===== config.mk =====
export PLATFORM = ihp-sg13g2
export DESIGN_NAME = keyboard_buf
export DESIGN_NICKNAME = d
export VERILOG_FILES = /design/src/rtl/keyboard_buf.sv
export SDC_FILE = /design/constraint.sdc
export NUM_CORES = 1
export LEC_CHECK = 0
export ABC_AREA = 1
export BUFFER_PORTS_ARGS = -buffer_cell sg13g2_buf_4
export CAP_MARGIN = 20
export CORE_MARGIN = 20
export CORE_UTILIZATION = 61
export CTS_CLUSTER_DIAMETER = 60
export DETAILED_ROUTE_END_ITERATION = 10
export GPL_TIMING_DRIVEN = 0
export PLACE_DENSITY = 0.78
export SLEW_MARGIN = 20
export SYNTH_ARGS = -nofsm -noshare
export SYNTH_HDL_FRONTEND = slang
export SYNTH_SLANG_ARGS = --single-unit

===== constraint.sdc =====
create_clock -name clk -period 1.6 [get_ports clk]
set_clock_uncertainty 0.15 [all_clocks]
set_input_delay 0.16 -clock clk [delete_from_list [all_inputs] [get_ports clk]]
set_output_delay 0.16 -clock clk [all_outputs]
set_load 0.05 [all_outputs]

===== src/rtl/keyboard_buf.sv =====
// Receive-side keyboard character FIFO: queues 7-bit ASCII codes from the
// serial receiver and presents the oldest one (show-ahead) to the CPU.
module keyboard_buf #(
  parameter int unsigned DEPTH = 16,
  parameter int unsigned PTR_W = $clog2(DEPTH)
) (
  input  logic       clk,
  input  logic       reset,
  input  logic       KB_read_en,
  input  logic       KB_clear,
  input  logic [7:0] rx_data,
  input  logic       rx_done,
  output logic       KB_status,
  output logic [6:0] KB_data,
  output logic       buf_full
);

  localparam logic [PTR_W-1:0] PTR_ONE  = PTR_W'(1);
  localparam logic [PTR_W:0]   CNT_ONE  = (PTR_W + 1)'(1);
  localparam logic [PTR_W:0]   CNT_FULL = (PTR_W + 1)'(DEPTH);

  logic [6:0]       mem [DEPTH];
  logic [PTR_W-1:0] wr_ptr;
  logic [PTR_W-1:0] rd_ptr;
  logic [PTR_W:0]   count;
  logic             rx_done_d;
  logic             rd_en_d;

  logic push_req;
  logic pop_req;
  logic empty;
  logic full;
  logic do_push;
  logic do_pop;

  assign push_req = rx_done & ~rx_done_d;
  assign pop_req  = KB_read_en & ~rd_en_d;
  assign empty    = (count == '0);
  assign full     = (count == CNT_FULL);

  // Both gates use the pre-edge count: an empty buffer ignores the pop and a
  // full one drops the push even when the other side frees/fills a slot.
  assign do_push  = push_req & ~full;
  assign do_pop   = pop_req & ~empty;

  always_ff @(posedge clk or posedge reset) begin
    if (reset) begin
      rx_done_d <= 1'b0;
      rd_en_d   <= 1'b0;
    end else begin
      rx_done_d <= rx_done;
      rd_en_d   <= KB_read_en;
    end
  end

  always_ff @(posedge clk or posedge reset) begin
    if (reset) begin
      wr_ptr <= '0;
      rd_ptr <= '0;
      count  <= '0;
    end else if (KB_clear) begin
      wr_ptr <= '0;
      rd_ptr <= '0;
      count  <= '0;
    end else begin
      if (do_push) begin
        wr_ptr <= wr_ptr + PTR_ONE;
      end
      if (do_pop) begin
        rd_ptr <= rd_ptr + PTR_ONE;
      end
      case ({do_push, do_pop})
        2'b10:   count <= count + CNT_ONE;
        2'b01:   count <= count - CNT_ONE;
        default: count <= count;
      endcase
    end
  end

  always_ff @(posedge clk) begin
    if (do_push && !KB_clear) begin
      mem[wr_ptr] <= rx_data[6:0];
    end
  end

  assign KB_status = ~empty;
  assign buf_full  = full;
  assign KB_data   = empty ? '0 : mem[rd_ptr];

endmodule


==> impl_metrics.json <==
{
  "critical_path.max_stage_delay_ns": 0.23,
  "area.growth.synth_to_final_pct": 31.2,
  "tap-cell-count": 0,
  "launch_instance_of_the_worst_register_to_register_path": "count[0]",
  "detailed_place_hpwl_um": 19000,
  "r2r-end": "mem[5][2]",
  "count_of_endpoints_failing_hold_in_the_final_timing_report": 0,
  "cts_tree": "done",
  "ys_seq_elements": 127,
  "multi_input_area_um2": 4440,
  "place_area_um2": 12600,
  "largest_net_degree_at_the_start_of_global_routing": 17,
  "drt_wl_total_um": 27900,
  "switching_share_pct": 21.0,
  "grt_overflow_total": 0,
  "global_route.usage.total_pct": 11.7,
  "critical_path.cell_chain": "buf_1 -> buf_4 -> nand2b_1 -> nand3_1 -> nand3_1 -> nand3_1 -> a21oi_2 -> buf_8",
  "post-place-ws_ns": -0.474,
  "drive_gt1_share_pct": 20.1,
  "power.ir.vdd_worst_mv": 12.5,
  "netlist_area_um2": 11200,
  "post_synth_most_frequent_cells": "138 x sg13g2_nand2_1, 127 x sg13g2_dfrbpq_1, 113 x sg13g2_o21ai_1, 77 x sg13g2_nand3_1, 56 x sg13g2_nand2b_1",
  "synth_top_cell_area_share_pct": 55.4,
  "tritoncts_num_sinks": 127,
  "wl_per_cell_um": 28.5,
  "setup.worst_path.start_class": "flip-flop",
  "first_pass_grt_wire_length_um": 40300,
  "area.sequential_um2": 6230,
  "synth_cells": 705,
  "row_count": 35,
  "total_power_consumption_mw": 8.24,
  "clk_network_pwr_share_pct": 29.3,
  "power_frac_comb_pct": 15.3,
  "clk-insertion-delay-late_ns": 0.43,
  "clk_pin_slew_worst_setup_hold_paths_ns": 0.04,
  "floorplan.initialDensity_pct": 62.7,
  "timing.reg2reg.worst_path_depth": 10,
  "die_x_um": 176,
  "slew_margin_rel_pct": 86.1,
  "crit_family": "buffers and inverters",
  "setup.worst_path.class": "flip-flop to primary output",
  "post_synth_num_cell_types": 27,
  "first_global_vias": 5682,
  "core_area_um2": 17900,
  "seqPwrFrac_pct": 55.4,
  "cp-startpoint": "rd_ptr[0]",
  "htreeDepth": 5,
  "stdcell_area_um2": 14700,
  "ant_nets": 0,
  "num-fill-cells": 680,
  "reg2reg_setup_slack_ns": 0.05,
  "cp_data_arrival_time_ns": 1.60,
  "maxCapViolations": 0,
  "avgSynthCellArea_um2": 15.9,
  "drt-initial-drc-count": 425,
  "total_switching_power_mw": 1.73,
  "final.min_clock_period_ns": 1.91,
  "synth.top_cells.by_area": "sg13g2_dfrbpq_1 55%, sg13g2_o21ai_1 9.1%, sg13g2_nand2_1 8.9%",
  "critical_path.max_fanout": 8,
  "failed_checks": "fanout limit, setup timing",
  "internal-power_mw": 6.51,
  "synth_top_area_cell": "sg13g2_dfrbpq_1",
  "die-area_um2": 30900,
  "rsz0062_at_grt": "true",
  "timing.critical_path.buf_inv": 3,
  "timing.final.ws_setup_ns": -0.312,
  "place.gp.congestion": 0.493,
  "synth_most_common_cell": "sg13g2_nand2_1",
  "setup.worst_path.end_class": "primary output",
  "dr_total_vias": 6060,
  "worst-slew-pin-transition_ns": 0.349,
  "report.final.slew_viol_count": 0,
  "cp_slowest_cell": "sg13g2_dfrbpq_2",
  "synthFlopType": "sg13g2_dfrbpq_1",
  "ys_seq_area_share_pct": 55.4,
  "dieHeight_um": 176,
  "required_ns": 1.29,
  "critical_path_cell_count": 8,
  "num_antenna_cells": 0,
  "fanout_violations": 1,
  "antenna_violations_before_repair": 0,
  "cts_buffers": 49,
  "p_per_area_nw_per_um2": 559,
  "critPathMostFrequentCell": "sg13g2_nand3_1",
  "setup-violations-final": 7,
  "portion_of_the_clock_cycle_consumed_by_the_worst_path_in_the_final_layout_pct": 119,
  "routed_via_density": 6.20,
  "synth_warnings": 1,
  "run_status": "finished, violations left",
  "pin_count": 22,
  "pre_antenna_drt_iters": 6,
  "cts.root.buffer_cell": "sg13g2_buf_4",
  "max_freq_mhz": 523,
  "clock_path_buffers": 3,
  "placement.io_buffers": 19,
  "hold_path_class": "primary input to async pin",
  "remaining_drc_errors": 0,
  "final_nets": 991,
  "p_leak_nw": 313
}
cells by family after synthesis:
group           Yosys count  share of synthesized area [%]
xor+xnor                  1                          0.129
compound gates          164                           13.7
buf+inv                  76                           5.35
other cells               1                         0.0646
flops                   127                           55.4
simple gates            336                           25.4
cell type report:
type / instances / area share, %
clock buffers: 49 / 5.81
plain buffers: 42 / 4.26
repair buffers: 114 / 10.6
tie cells: 112 / 5.52
flip-flops and latches: 127 / 42.3
multi-input cells: 501 / 30.1
clock inverters: 1 / 0.0369
inverters: 31 / 1.29
state kept, by name, summed over array words and instances, names as in the netlist:
name and flops:
mem 112, count 5, rd_ptr 4, wr_ptr 4
rd_en_d 1, rx_done_d 1
how the worst max path moves through the flow:
stage / end / slack, ns
6_report: KB_data[2] / -0.31
3_5_place_dp: KB_data[1] / -0.47
5_1_grt: KB_data[2] / -0.39
2_1_floorplan: count[4] / 0.08
3_3_place_gp: KB_data[6] / -0.22
4_1_cts: KB_data[3] / -0.29
power groups by stage:
stage | Sequential [mW] | Clock, mW | Combinational (mW)
6_report | 4.56 | 2.41 | 1.26
5_1_grt | 4.57 | 2.54 | 1.35
4_1_cts | 4.56 | 2.39 | 1.20
3_5_place_dp | 4.60 | 0 | 0.971
3_3_place_gp | 4.59 | 0 | 0.914
2_1_floorplan | 4.58 | 0 | 0.638
worst register-to-register path, stage by stage, from the launching register on:
cell and delay, ns:
sg13g2_dfrbpq_2 0.22, sg13g2_nor2_2 0.06, sg13g2_nand3_1 0.06, sg13g2_nand2_2 0.07
sg13g2_nor2_2 0.10, sg13g2_nand3_1 0.13, sg13g2_inv_2 0.14, sg13g2_nand2_2 0.11
sg13g2_buf_2 0.12, sg13g2_buf_2 0.13, sg13g2_o21ai_1 0.13
per-stage QoR:
| step | std cells | util [%] | setup TNS (ns) | hold WS, ns |
|---|---|---|---|---|
| 6_report | 977 | 82.3 | -2.02 | 0.0439 |
| 5_1_grt | 977 | 82.3 | -2.67 | 0.0294 |
| 4_1_cts | 951 | 80.7 | -1.86 | 0.0270 |
| 3_5_place_dp | 878 | 70.5 | -5.46 | 0.107 |
| 3_3_place_gp | 835 | 68.8 | -1.29 | 0.105 |
| 2_1_floorplan | 816 | - | 0 | 0.0422 |
metal layers:
| metal | wire [um] | global-route usage [%] | vias to the layer above |
|---|---|---|---|
| Metal1 | - | - | 2892 |
| Metal2 | 13600 | 28.8 | 2803 |
| Metal3 | 11600 | 17.5 | 353 |
| Metal4 | 2700 | 2.10 | 12 |
| Metal5 | 17 | 0 | - |
layout by cell type (no fill, tap or decap):
master and count:
sg13g2_a22oi_1 14, sg13g2_buf_2 23, sg13g2_nand3_1 77, sg13g2_nand2_1 138, sg13g2_o21ai_1 113, sg13g2_nor3_1 4, sg13g2_buf_16 10, sg13g2_nand3b_1 1
sg13g2_buf_1 62, sg13g2_nor2_1 18, sg13g2_inv_4 2, sg13g2_inv_2 6, sg13g2_dlygate4sd3_1 10, sg13g2_dfrbpq_1 121, sg13g2_a21oi_1 26, sg13g2_tiehi 112
sg13g2_nand2b_1 56, sg13g2_nand4_1 1, sg13g2_nor2b_2 3, sg13g2_nor3_2 2, sg13g2_dfrbpq_2 6, sg13g2_inv_1 24, sg13g2_buf_4 64, sg13g2_a21oi_2 11
sg13g2_xnor2_1 1, sg13g2_nand2_2 21, sg13g2_buf_8 36, sg13g2_and2_1 1, sg13g2_nor2_2 12, sg13g2_nor2b_1 2
what timing repair did:
action                                  CTS  global route
hold buffers                             10             0
resized for setup                       112            18
setup buffers                            15            27
hold endpoints to repair                 55             0
endpoints found under the setup margin   51            87
pin swaps                                26            19
Power figures use the tool's default switching activity.
